[config.mk]
export PLATFORM = ihp-sg13g2
export DESIGN_NAME = sm_result_display
export DESIGN_NICKNAME = d
export VERILOG_FILES = /design/src/rtl/sm_result_display.sv
export SDC_FILE = /design/constraint.sdc
export NUM_CORES = 1
export LEC_CHECK = 0
export ABC_AREA = 1
export BUFFER_PORTS_ARGS = -buffer_cell sg13g2_buf_1
export CELL_PAD_IN_SITES_DETAIL_PLACEMENT = 0
export CELL_PAD_IN_SITES_GLOBAL_PLACEMENT = 1
export CORE_ASPECT_RATIO = 1.2
export CORE_MARGIN = 24
export CORE_UTILIZATION = 50
export CTS_CLUSTER_DIAMETER = 100
export DETAILED_ROUTE_END_ITERATION = 10
export GPL_TIMING_DRIVEN = 0
export PLACE_DENSITY = 0.83
export RECOVER_POWER = 100
export SETUP_SLACK_MARGIN = 0.15
export SLEW_MARGIN = 20
export SYNTH_ARGS = -nofsm -noshare
export SYNTH_HDL_FRONTEND = slang
export SYNTH_SLANG_ARGS = --single-unit
[constraint.sdc]
create_clock -name clk -period 1.93 [get_ports clk]
set_input_delay 0 -clock clk [delete_from_list [all_inputs] [get_ports clk]]
set_output_delay 0 -clock clk [all_outputs]
set_load 0.01 [all_outputs]
[src/rtl/sm_result_display.sv]
// rtl/sm_result_display.sv - ALU result to 3-digit multiplexed 7-segment display via serial BCD conversion.
// Define SM_BLANK_LEAD_ZERO_EN to blank a zero tens digit.
module sm_result_display #(
  parameter int REFRESH_DIV = 50000
) (
  input  logic       clk,
  input  logic       rst_n,
  input  logic       load,
  input  logic [3:0] mag,
  input  logic       cout,
  input  logic       sign,
  output logic       busy,
  output logic       done,
  output logic [6:0] seg,
  output logic [2:0] an
);

  localparam int CW = (REFRESH_DIV > 2) ? $clog2(REFRESH_DIV) : 1;
  localparam logic [CW-1:0] CNT_LAST = CW'(REFRESH_DIV - 1);

  localparam logic [6:0] SEG_BLANK = 7'b1111111;
  localparam logic [6:0] SEG_MINUS = 7'b0111111;

  typedef enum logic [1:0] {
    IDLE = 2'd0,
    CONV = 2'd1,
    SHOW = 2'd2
  } state_t;

  state_t state, state_nxt;

  logic [2:0]    step;
  logic [12:0]   sr;
  logic [12:0]   sr_adj;
  logic [12:0]   sr_nxt;
  logic [3:0]    adj_t;
  logic [3:0]    adj_u;
  logic          neg_pend;
  logic          conv_last;
  logic          accept;

  logic          disp_valid;
  logic [3:0]    disp_tens;
  logic [3:0]    disp_units;
  logic          disp_neg;

  logic [CW-1:0] cnt;
  logic [1:0]    idx;
  logic          show;
  logic [6:0]    tens_seg;

  function automatic logic [6:0] enc(input logic [3:0] d);
    case (d)
      4'd0:    enc = 7'b1000000;
      4'd1:    enc = 7'b1111001;
      4'd2:    enc = 7'b0100100;
      4'd3:    enc = 7'b0110000;
      4'd4:    enc = 7'b0011001;
      4'd5:    enc = 7'b0010010;
      4'd6:    enc = 7'b0000010;
      4'd7:    enc = 7'b1111000;
      4'd8:    enc = 7'b0000000;
      4'd9:    enc = 7'b0010000;
      default: enc = SEG_BLANK;
    endcase
  endfunction

  assign conv_last = (state == CONV) && (step == 3'd4);
  assign accept    = load && (state != CONV);

  // sr = {tens, units, remaining binary}; add-3 correction precedes each shift.
  always_comb begin
    adj_t  = (sr[12:9] >= 4'd5) ? sr[12:9] + 4'd3 : sr[12:9];
    adj_u  = (sr[8:5]  >= 4'd5) ? sr[8:5]  + 4'd3 : sr[8:5];
    sr_adj = {adj_t, adj_u, sr[4:0]};
    sr_nxt = sr_adj << 1;
  end

  always_ff @(posedge clk) begin
    if (!rst_n) state <= IDLE;
    else        state <= state_nxt;
  end

  always_comb begin
    state_nxt = state;
    busy      = 1'b0;
    case (state)
      IDLE: if (load) state_nxt = CONV;
      CONV: begin
        busy = 1'b1;
        if (step == 3'd4) state_nxt = SHOW;
      end
      SHOW: if (load) state_nxt = CONV;
      default: state_nxt = IDLE;
    endcase
  end

  always_ff @(posedge clk) begin
    if (!rst_n) begin
      step       <= 3'd0;
      sr         <= 13'd0;
      neg_pend   <= 1'b0;
      done       <= 1'b0;
      disp_valid <= 1'b0;
      disp_tens  <= 4'd0;
      disp_units <= 4'd0;
      disp_neg   <= 1'b0;
    end else begin
      done <= conv_last;
      if (accept) begin
        sr       <= {8'd0, cout, mag};
        step     <= 3'd0;
        neg_pend <= sign && ({cout, mag} != 5'd0);
      end else if (state == CONV) begin
        sr   <= sr_nxt;
        step <= step + 3'd1;
        if (conv_last) begin
          disp_valid <= 1'b1;
          disp_tens  <= sr_nxt[12:9];
          disp_units <= sr_nxt[8:5];
          disp_neg   <= neg_pend;
        end
      end
    end
  end

  // Free-running scan, never realigned by load.
  always_ff @(posedge clk) begin
    if (!rst_n) begin
      cnt <= '0;
      idx <= 2'd0;
    end else if (cnt == CNT_LAST) begin
      cnt <= '0;
      idx <= (idx == 2'd2) ? 2'd0 : idx + 2'd1;
    end else begin
      cnt <= cnt + 1'b1;
    end
  end

  always_comb begin
`ifdef SM_BLANK_LEAD_ZERO_EN
    tens_seg = (disp_tens == 4'd0) ? SEG_BLANK : enc(disp_tens);
`else
    tens_seg = enc(disp_tens);
`endif
  end

  assign show = (state != IDLE) && disp_valid;

  always_comb begin
    an  = 3'b111;
    seg = SEG_BLANK;
    if (show) begin
      case (idx)
        2'd0: begin
          an  = 3'b110;
          seg = enc(disp_units);
        end
        2'd1: begin
          an  = 3'b101;
          seg = tens_seg;
        end
        2'd2: begin
          an  = 3'b011;
          seg = disp_neg ? SEG_MINUS : SEG_BLANK;
        end
        default: begin
          an  = 3'b111;
          seg = SEG_BLANK;
        end
      endcase
    end
  end

endmodule

# Word-level counts from Yosys, hierarchy flattened
# Memories as Yosys holds them, arrays and structs flattened. A register that Yosys moved wholly into a read port is not among the register bits.
# Cells that the tools add are included.
[op_classes]
order_cmp = 2
n_bitwise = 2
eq_ne = 9
mux = 18
add_sub_neg = 5
reduce_logical = 14
[ops]
columns = ["op", "count"]
rows = [
  ["7-bit one-hot mux with 3 select lines", 1],
  ["4-bit two-way mux", 5],
  ["16-bit by 1-bit adder with 16-bit output (second input constant)", 1],
  ["16-bit == test (second input constant)", 1],
  ["7-bit two-way mux", 2],
  ["5-bit two-way mux", 2],
  ["3-bit one-hot mux with 3 select lines", 1],
  ["4-bit by 3-bit greater-or-equal comparator with 1-bit output (second input constant)", 2],
  ["2-bit two-way mux", 3],
  ["3-bit two-way mux", 2],
  ["2-bit by 1-bit inequality test with 1-bit output (second input constant)", 3],
  ["2-bit OR reduction", 3],
  ["5-bit nonzero test", 1],
  ["4-bit by 2-bit adder with 4-bit output (second input constant)", 1],
  ["2-bit by 1-bit == test with 1-bit output (second input constant)", 2],
  ["2-bit == test (second input constant)", 2],
  ["1-bit logical AND", 4],
  ["2-bit zero test", 2],
  ["2-bit one-hot mux with 2 select lines", 1],
  ["2-bit nonzero test", 2],
  ["3-bit by 1-bit adder with 3-bit output (second input constant)", 1],
  ["3-bit by 2-bit adder with 3-bit output (second input constant)", 1],
  ["3-bit == test (second input constant)", 1],
  ["3-bit AND reduction", 1],
  ["4 further kinds", 5],
]
[totals]
wordCells = 64
output_inout_bits = 12
input_bits = 9
regBits = 48
n_memories = 2
romBits = 224
[mem_list]
columns = ["memory", "words", "width", "read_ports", "rd_clocked_by_memory_dff", "write_ports", "line_no", "rtl"]
rows = [
  ["(no name shown)", 16, 7, 1, 1, 0, "53", "case (d)"],
  ["(no name shown)", 16, 7, 1, 1, 0, "53", ""],
]

# Longest topological paths before layout
# Gate-level depths: netlist (run 1).
[logic_depth]
ltp_word = 6
ltp_mapped = 11
ltp_nobuf = 11

# Least setup slack after synthesis (run 1)
# OpenSTA, ideal clock, no wires.
[synth_path]
path_type = "register -> register"
startpoint = "register cnt[0]"
endpoint = "register cnt[15]"
n_path_buf = 0
setup_time_ns = 0.120
period_less_slack_ns = 1.297
stages_incl_launch_ff = 10
slack_ns = 0.633
t_required_ns = 1.810
arrival_time_ns = 1.177
cell_sequence = "dfrbpq_1 -> nand2_1 -> nor3_2 -> nand4_1 -> nor3_2 -> nand3_1 -> nor3_2 -> nand2_1 -> nand2b_1 -> nor2b_1"
[synth_via]
elab_chain_len = 2
word_cells_on_any_way = 3
cone_classes = "add/sub (1); eq/ne (1); reduce/logical (1)"
[synth_lines]
columns = ["item", "line_no", "rtl"]
rows = [
  ["start: declaration", "47", "logic [CW-1:0] cnt;"],
  ["start signal: assignment", "136", "cnt <= cnt + 1'b1;"],
  ["branches (longest 2 deep; another with 16-bit by 1-bit adder with 16-bit output)", "-", ""],
]
# Parallel ways; which one is timed is not known.
# A chain may end at the register's enable or synchronous reset.

# Final worst setup path (run 1)
[layout_path]
startpoint = "register state[0]"
endpoint = "register, netlist name tens_seg[3]"
[layout_via]
elab_chain_len = 6
word_cells_on_any_way = 8
cone_classes = "eq/ne (2); mux (2); bitwise (1); reduce/logical (3)"
[layout_lines]
columns = ["item", "line_no", "rtl"]
rows = [
  ["start: declaration", "30", "state_t state, state_nxt;"],
  ["start signal: assignment", "81", "else state <= state_nxt;"],
  ["2-bit by 1-bit inequality test with 1-bit output", "69", "assign accept = load && (state != CONV);"],
  ["1-bit logical AND", "69", ""],
  ["1-bit inverter (no source line)", "-", ""],
  ["3-bit AND reduction (no source line) (*)", "-", ""],
  ["4-bit two-way mux (no source line) (*) (2 in series)", "-", ""],
]
# Mark *: on every way between the ends. The rest lies on a longest branch, timed or not.

==> results of run 1 <==
cell families (layout without fill, tap and decap cells):
kind of cell    after synthesis  after routing
simple gates                135            135
buf+inv                      57            119
other cells                   1             62
mux                           1              1
compound gates               68             68
flops                        62             62
xor+xnor                      6              6
layout by cell type, fill, tap and decap left out, types with 2 or more instances in the layout:
| cell | Yosys | layout |
|---|---|---|
| inv_1 | 49 | 52 |
| nor4_1 | 2 | 2 |
| dfrbpq_1 | 62 | 62 |
| nor3_2 | 3 | 3 |
| buf_8 | 0 | 16 |
| nor2_2 | 2 | 2 |
| nor3_1 | 13 | 13 |
| nor2_1 | 43 | 43 |
| nand2_1 | 39 | 39 |
| a22oi_1 | 16 | 16 |
| nand2b_1 | 5 | 5 |
| xnor2_1 | 6 | 6 |
| o21ai_1 | 27 | 27 |
| tiehi | 1 | 62 |
| nor2b_1 | 7 | 7 |
| and2_1 | 2 | 2 |
| nand3_1 | 13 | 13 |
| a21o_1 | 2 | 2 |
| nand4_1 | 3 | 3 |
| buf_1 | 6 | 39 |
| a21oi_1 | 23 | 23 |
| dlygate4sd3_1 | 0 | 9 |
power by group through the flow:
stage | Sequential, µW | Clock (µW) | Combinational (µW)
after floorplan | 1780 | 0 | 64.0
after global placement | 1790 | 0 | 84.5
after detailed placement | 1790 | 0 | 91.0
after CTS | 1770 | 993 | 102
after global routing | 1770 | 1050 | 121
final | 1770 | 969 | 104
metrics by stage:
step	cell area [µm²]	total power, µW	hold slack [ns]
3_3_place_gp	5840	1870	0.194
3_5_place_dp	5900	1880	0.199
5_1_grt	6490	2940	0.238
4_1_cts	6450	2870	0.224
2_1_floorplan	5690	1850	0.114
6_report	6490	2840	0.239
routing by layer:
layer | wire, µm | vias up | track usage
Metal5 | 5 | - | 0
Metal4 | 211 | 2 | 0
Metal3 | 3040 | 39 | 0.0710
Metal2 | 5100 | 981 | 0.168
Metal1 | - | 1318 | -
area by class of cell:
class	instances	area share
Sequential cell	62	0.468
Inverter	51	0.0436
Clock inverter	2	0.00168
Tie cell	62	0.0693
Clock buffer	17	0.0604
Multi-Input combinational cell	210	0.289
Timing Repair Buffer	43	0.0609
Buffer	6	0.00671
worst reg2reg max path: cells and delay by family (launching register included):
kind | cells | stage delay, ns
flip-flops | 1 | 0.18
AO/OA/AOI/OAI | 1 | 0.19
buffers and inverters | 4 | 0.43
XOR/XNOR | 1 | 0.11
AND/OR/NAND/NOR | 6 | 0.65
final timing paths:
check | startpoint | end | slack (ns) | depth (start not counted)
max | state[0] | tens_seg[3] | 0.25 | 12
min | mag[1] | sr[1] | 0.24 | 4
max reg2reg | state[0] | tens_seg[3] | 0.25 | 12
min reg2reg | cnt[0] | cnt[0] | 0.27 | 1
timing repair:
action | CTS | global route
hold endpoints to repair | 11 | 0
setup endpoints to repair | 1 | 11
resized for setup | 0 | 2
hold buffers | 9 | 0
setup buffers | 1 | 5
pin swaps | 0 | 2
==> metrics, run 1 <==
vias per cell 5.17; syn avg cell area around 16 µm²; gate count of the mapped netlist 330; Crit path max-delay family simple AND/OR/NAND/NOR gates; WL final about 8.4 mm; nets 462; Critical Path Max Stage Delay around 0.19 ns; number of fill cells ~550; Starting Density 0.514; final setup margin around 0.25 ns; Ys Warns 1; minimum period implied by the final worst setup slack ~1.7 ns; NetSw about 420 µW; CTS clk-pin slew, worst paths approximately 0.030 ns; Max FO, Critical Path 8; Sw Share 0.147; Routability Congestion roughly 0.48; Pins Over Slew Limit 0; Tcrit/Tclk final 0.871; Worst Path Buf+Inv 4; P_leak around 0.26 µW; Post-synth top cells dfrbpq_1 (62), inv_1 (49), nor2_1 (43); failing checks fanout limit; Post-Syn Area ~5300 µm²; mux cell area share after synthesis 0.00346; post-synthesis sequential area ratio 0.579; Fin. Hold Viols 0; highest-delay cell along the critical path a22oi_1; footprint of the multi-input gates between 1500 and 2000 µm²; Via Count roughly 2300; sequential power share 0.623; clk sinks slightly above 60; max-cap violations 0; Reg area approximately 3000 µm²; pins over their fanout limit 1; area growth from synthesis to layout 23.6%; Worst Path Required approximately 2.1 ns; Util after Layout 0.636; CTS tree done; largest net degree at the start of global routing 17; Pint 2420 µW; critical path launch point type register; simple-gate share of the synthesized area 0.213; pre-CTS WS roughly 0.13 ns; Total Routing Usage GR 0.0570; Final TNS setup 0 ns; IO Port Bufs 20; # setup viols final 0; Routed WL per cell ~18 µm; count leader, synth dfrbpq_1; tap cells 0; cts bufs inserted 17; number of remaining DRC errors 0; RSZ-0062 raised after global routing false; max_slew headroom 0.891; grt ovf 0; crit end category register; status finished, violations left; pwr dens roughly 440 nW/µm²; CP Class reg2reg; placed insts about 420; vias in the first global route about 2400; CTS H-tree depth 4; DIE HEIGHT between 150 and 200 µm; total die area around 23000 µm²; crit path DAT about 1.9 ns; # diodes 0; Synth top area share 0.579; deepest clock path buffer count 2; largest cells by area after synthesis dfrbpq_1 (58%), nor2_1 (5.9%), nand2_1 (5.4%); number of library cell types mapped by synthesis 26; CP Cell Sequence inv_1, nor2_2, buf_1, nor2b_2, inv_4, buf_1, nor2_2, a22oi_1, nand2_1, nand2_2, xnor2_1, nand2b_1; Comb pwr share 0.037; maximum VDD drop around 0.0036 V; Finished Layout Cells ~450; Clk network pwr share 0.341; post-synthesis register bit count between 60 and 70; clk root buf buf_4; Placeable Area between 10000 and 15000 µm²; Detailed Routing Iterations Pass 1 4; Synth area leader dfrbpq_1; Hold Path Class in2reg; Initial DRC Count roughly 160; layout cell share with drive strength beyond 1 0.0574; HPWL Detailed approximately 6.5 mm; Setup Skew 0.00513 ns; Rows 29; XOR/XNOR Fraction of Synth Area 0.0166; combinational family with the most area after synthesis simple AND/OR/NAND/NOR gates; top_reg_cell synth dfrbpq_1; initial antenna violation count 0; Worst-Skew Late Latency ~0.33 ns; num ports 21; first-pass GRT wire length 14.2 mm; Final ANT Viol Nets 0; post-synthesis compound-gate area fraction 0.124; Max Freq just under 0.6 GHz; Chip Width between 100 and 150 µm; Least-Margin Pin Slew around 0.27 ns
Note: power is estimated with default switching activity, not from simulation.
==> inputs of run 2 (changes only) <==
PLACE_DENSITY = not set   (was 0.83)
PLACE_DENSITY_LB_ADDON = 0.1   (was not set)
==> metrics, run 2 (synthesized netlist as in run 1, its figures left out) <==
Least-Margin Pin Slew 0.275 ns; CTS tree done; num ports 21; Via Count between 2000 and 2500; NetSw between 400 and 500 µW; crit end category register; Starting Density 0.514; Metal4 routed WL slightly above 90 µm; max-cap violations 0; largest net degree at the start of global routing 17; critical path launch point type register; Pint around 2400 µW; tap cells 0; grt ovf 0; Final ANT Viol Nets 0; Max FO, Critical Path 8; total die area between 20000 and 25000 µm²; Sw Share 0.149; Worst Path Required about 2.1 ns; failing checks fanout limit; Critical Path Start state[0]; Placeable Area 10200 µm²; maximum VDD drop between 0.005 and 0.006 V; minimum period implied by the final worst setup slack 1.72 ns; status finished, violations left; Routability Congestion 0.480; cts bufs inserted 17; # setup viols final 0; Reg area around 3000 µm²; Metal3 WL post-DR roughly 3.3 mm; sequential power share 0.622; Fin. Hold Viols 0; area growth from synthesis to layout 23.9%; WL final 8.35 mm; initial antenna violation count 0; Clk network pwr share 0.342; CP Class reg2reg; highest-delay cell along the critical path dfrbpq_1; Crit path max-delay family simple AND/OR/NAND/NOR gates; # diodes 0; number of remaining DRC errors 0; Hold Path Class in2reg; IO Port Bufs 20; number of fill cells 535; reg2reg setup slack roughly 0.21 ns; Final TNS setup 0 ns; hold path cells 4; first-pass GRT wire length 13.9 mm; Metal2 Routed Length roughly 4.9 mm; Setup Skew roughly 0.0037 ns; vias per cell 5.24; P_leak around 0.26 µW; deepest clock path buffer count 2; Detailed Routing Iterations Pass 1 4; final setup margin 0.214 ns; pre-CTS WS about 0.11 ns; hold wc startpoint mag[1]; DIE HEIGHT around 160 µm; CP Cell Sequence inv_2, nor2_2, buf_1, nor2b_2, inv_4, buf_1, nor2_2, a22oi_1, buf_1, nor2_1, nand3_1, nand2b_1; Worst Path Buf+Inv 5; Critical Path Max Stage Delay 0.20 ns; nets 464; Comb pwr share 0.036; pins over their fanout limit 1; most frequent cell on the critical path buf_1; clk sinks 62; most frequent cells in the layout dfrbpq_1 (62), tiehi (62), inv_1 (51); Hold Path Sink sr[1]; footprint of the multi-input gates between 1500 and 2000 µm²; crit path DAT 1.92 ns; CTS clk-pin slew, worst paths 0.03 ns; Max Freq ~0.58 GHz; HPWL Detailed 6.33 mm; CTS H-tree depth 4; max_slew headroom 0.890; pwr dens between 400 and 500 nW/µm²; Rows 29; global-route track usage on Metal3 0.0806; Total Routing Usage GR 0.0559; Initial DRC Count roughly 130; Routed WL per cell 18.3 µm; clk root buf buf_4; GR peak layer Metal2; Metal4 usage 0; Worst-Skew Late Latency ~0.33 ns; RSZ-0062 raised after global routing false; grt Metal2 use 0.151; Util after Layout 0.637; Reg2Reg Depth 12; FF-to-FF End tens_seg[3]; vias in the first global route 2408; reg2reg start state[0]; Tcrit/Tclk final 0.889; Pins Over Slew Limit 0; layout cell share with drive strength beyond 1 0.0571; Chip Width roughly 140 µm
-- run 2: changes by cell type in the layout (fill, tap and decap cells not counted) --
cell   before  now
inv_2       0    1
buf_2       1    0
inv_1      52   51
buf_1      39   42
-- run 2: worst max-delay path by stage --
stage	endpoint	slack, ns	depth (start not counted)
2_1_floorplan	cnt[15]	0.63	9
5_1_grt	tens_seg[3]	0.06	12
4_1_cts	tens_seg[3]	0.20	12
3_3_place_gp	tens_seg[3]	0.32	10
3_5_place_dp	tens_seg[3]	0.11	12
6_report	tens_seg[3]	0.21	12
-- run 2: layout make-up --
class | instances | area share
tie | 62 | 0.0692
buffer | 6 | 0.00669
clock buffer | 17 | 0.0603
clock inverter | 2 | 0.00167
timing repair buffer | 45 | 0.0628
inverter | 51 | 0.0438
sequential | 62 | 0.467
multi-input combinational | 210 | 0.289
-- run 2: power groups by stage --
| stage | logic (µW) | clock network, µW | registers [µW] |
|---|---|---|---|
| 5_1_grt | 120 | 1050 | 1770 |
| 2_1_floorplan | 64.0 | 0 | 1780 |
| 6_report | 104 | 973 | 1770 |
| 3_5_place_dp | 90.2 | 0 | 1790 |
| 4_1_cts | 102 | 995 | 1770 |
| 3_3_place_gp | 84.2 | 0 | 1790 |
-- run 2: metrics by stage --
stage	instance area, µm²	instances	power, µW	hold slack, ns
5_1_grt	6500	455	2940	0.227
3_5_place_dp	5900	419	1880	0.191
2_1_floorplan	5690	391	1850	0.114
4_1_cts	6450	448	2870	0.223
3_3_place_gp	5840	411	1870	0.193
6_report	6500	455	2850	0.249
-- run 2: routing by layer --
metal,vias up,part of all wire
Metal1,1315,-
Metal2,1042,0.59
Metal4,0,0.011
Metal5,-,0
Metal3,27,0.40
-- run 2: tightest hold or removal path, cell delays in order --
cell and delay [ns]:
dlygate4sd3_1 0.36, buf_1 0.08, nand2_1 0.04, a21oi_1 0.06
-- run 2: what timing repair did --
action | CTS | global route
hold buffers | 9 | 0
pin swaps | 0 | 3
setup buffers | 1 | 7
endpoints found under the hold margin | 9 | 0
gates cloned | 0 | 0
gates resized for setup | 0 | 1
setup endpoints to repair | 1 | 10
==> inputs of run 3 (changes only) <==
ABC_AREA = not set   (was 1)
==> metrics, run 3 <==
failing checks hold timing, fanout limit; Tcrit/Tclk final 0.876; Post-Syn Area just under 6000 µm²; maximum VDD drop ~0.0048 V; first-pass GRT wire length around 16 mm; Setup Skew around 0.0037 ns; CP Class reg2reg; RSZ-0062 raised after global routing false; hold path cells 3; initial antenna violation count 0; Placeable Area about 11000 µm²; Worst Path Required ~2.1 ns; count leader, synth dfrbpq_1; Total Routing Usage GR 0.0552; area growth from synthesis to layout 20.9%; clk sinks 62; minimum period implied by the final worst setup slack 1.69 ns; CTS clk-pin slew, worst paths around 0.03 ns; Via Count 2560; largest net degree at the start of global routing 17; clk root buf buf_4; Final TNS setup 0 ns; Synth area leader dfrbpq_1; CTS H-tree depth 4; pins over their fanout limit 1; critical path launch point type register; CP Cell Sequence nand2b_1, inv_2, buf_8, buf_1, nand3_1, buf_4, buf_2, a21oi_2, o21ai_1, o21ai_1, mux2_1; max_slew headroom 0.885; vias in the first global route roughly 2700; number of remaining DRC errors 0; total die area about 24000 µm²; Design Power 2860 µW; Ys Warns 1; Critical Path Start state[1]; highest-delay cell along the critical path nand2b_1; post-synthesis register bit count between 60 and 70; vias per cell ~5.3; P_leak about 0.28 µW; HPWL Detailed approximately 7.2 mm; top_reg_cell synth dfrbpq_1; tap cells 0; Routed WL per cell ~19 µm; max-cap violations 0; Fin. Hold Viols 1; deepest clock path buffer count 2; Worst-Skew Late Latency ~0.33 ns; Post-synth top cells dfrbpq_1 (62), nor2_1 (51), nand2_1 (42); crit path DAT about 1.9 ns; CTS tree done; Initial DRC Count 80; Final ANT Viol Nets 0; crit end category register; WL final 9.18 mm; syn avg cell area 16.4 µm²; Starting Density 0.525; Chip Width about 150 µm; grt ovf 0; Reg2Reg Depth 11; IO Port Bufs 19; nets slightly below 500; placed insts about 450; status finished, violations left; num ports 21; Hold Path Class in2reg; layout cell share with drive strength beyond 1 0.0519; Least-Margin Pin Slew 0.289 ns; post-synthesis sequential area ratio 0.518; Synth top area share 0.518; reg2reg start state[1]; number of library cell types mapped by synthesis 34; most frequent cells in the layout dfrbpq_1 (62), tiehi (62), nor2_1 (51); Detailed Routing Iterations Pass 1 4; hold wc startpoint rst_n; Rows 30; most frequent cell on the critical path o21ai_1; reg2reg setup slack between 0.2 and 0.25 ns; Max Freq a little under 0.6 GHz; Routability Congestion approximately 0.50; # setup viols final 0; DIE HEIGHT 167 µm; Max FO, Critical Path 8; Finished Layout Cells 482; Pins Over Slew Limit 0; Hold Slack -0.000309 ns; largest cells by area after synthesis dfrbpq_1 (52%), nor2_1 (6.3%), nand2_1 (5.2%); # diodes 0; gate count of the mapped netlist roughly 360; cts bufs inserted 17; Critical Path Max Stage Delay ~0.21 ns; pwr dens just over 400 nW/µm²
[run 3: cells by family (layout without fill, tap and decap cells)]
logic type	count (synthesis)	in the layout	share of synthesized area
buf+inv	32	96	0.0415
flops	62	62	0.518
other cells	1	62	0.00124
compound gates	53	53	0.0885
xor+xnor	22	22	0.0545
mux	15	15	0.0465
simple gates	172	172	0.249
[run 3: layout make-up]
type / count / area, µm²
Multi-Input combinational cell: 262 / 2560
Buffer: 17 / 149
Sequential cell: 62 / 3040
Fill cell: 602 / 4080
Timing Repair Buffer: 45 / 401
Clock buffer: 17 / 392
Inverter: 15 / 83.5
Tie cell: 62 / 450
Clock inverter: 2 / 10.9
[run 3: how the worst min path moves through the flow]
stage,end,slack (ns)
global route,sr[1],0.03
finish,sr[0],-0.0003
detailed placement,neg_pend,0.20
floorplan,neg_pend,0.12
CTS,sr[0],0.0008
global placement,neg_pend,0.20
[run 3: power breakdown]
| part | internal, µW | switching [µW] |
|---|---|---|
| clock network | 626 | 348 |
| registers | 1760 | 14.0 |
| logic | 47.1 | 66.4 |
[run 3: critical path: cells and delay by family (launching register included)]
| family | cells | cell delay [ns] |
|---|---|---|
| buf+inv | 5 | 0.55 |
| flops | 1 | 0.19 |
| compound gates | 3 | 0.38 |
| mux | 1 | 0.11 |
| simple gates | 2 | 0.34 |
[run 3: per-layer routing]
| metal | GRT usage | wire, µm | up-vias |
|---|---|---|---|
| Metal2 | 0.143 | 4920 | 1078 |
| Metal1 | - | - | 1426 |
| Metal5 | 0 | 0 | - |
| Metal4 | 0.00203 | 438 | 0 |
| Metal3 | 0.0830 | 3830 | 56 |
[run 3: timing repair]
item	4_1_cts	5_1_grt
hold endpoints to repair	6	0
setup endpoints to repair	2	5
setup buffers	1	3
pin swaps	1	1
resized for setup	0	1
hold buffers	8	0
[run 3: through the flow]
step	setup WS, ns	util	cell area, µm²
6_report	0.239	0.635	7080
4_1_cts	0.230	0.635	7080
2_1_floorplan	0.641	-	6300
3_5_place_dp	0.118	0.586	6540
3_3_place_gp	0.486	0.577	6440
5_1_grt	0.0948	0.635	7080
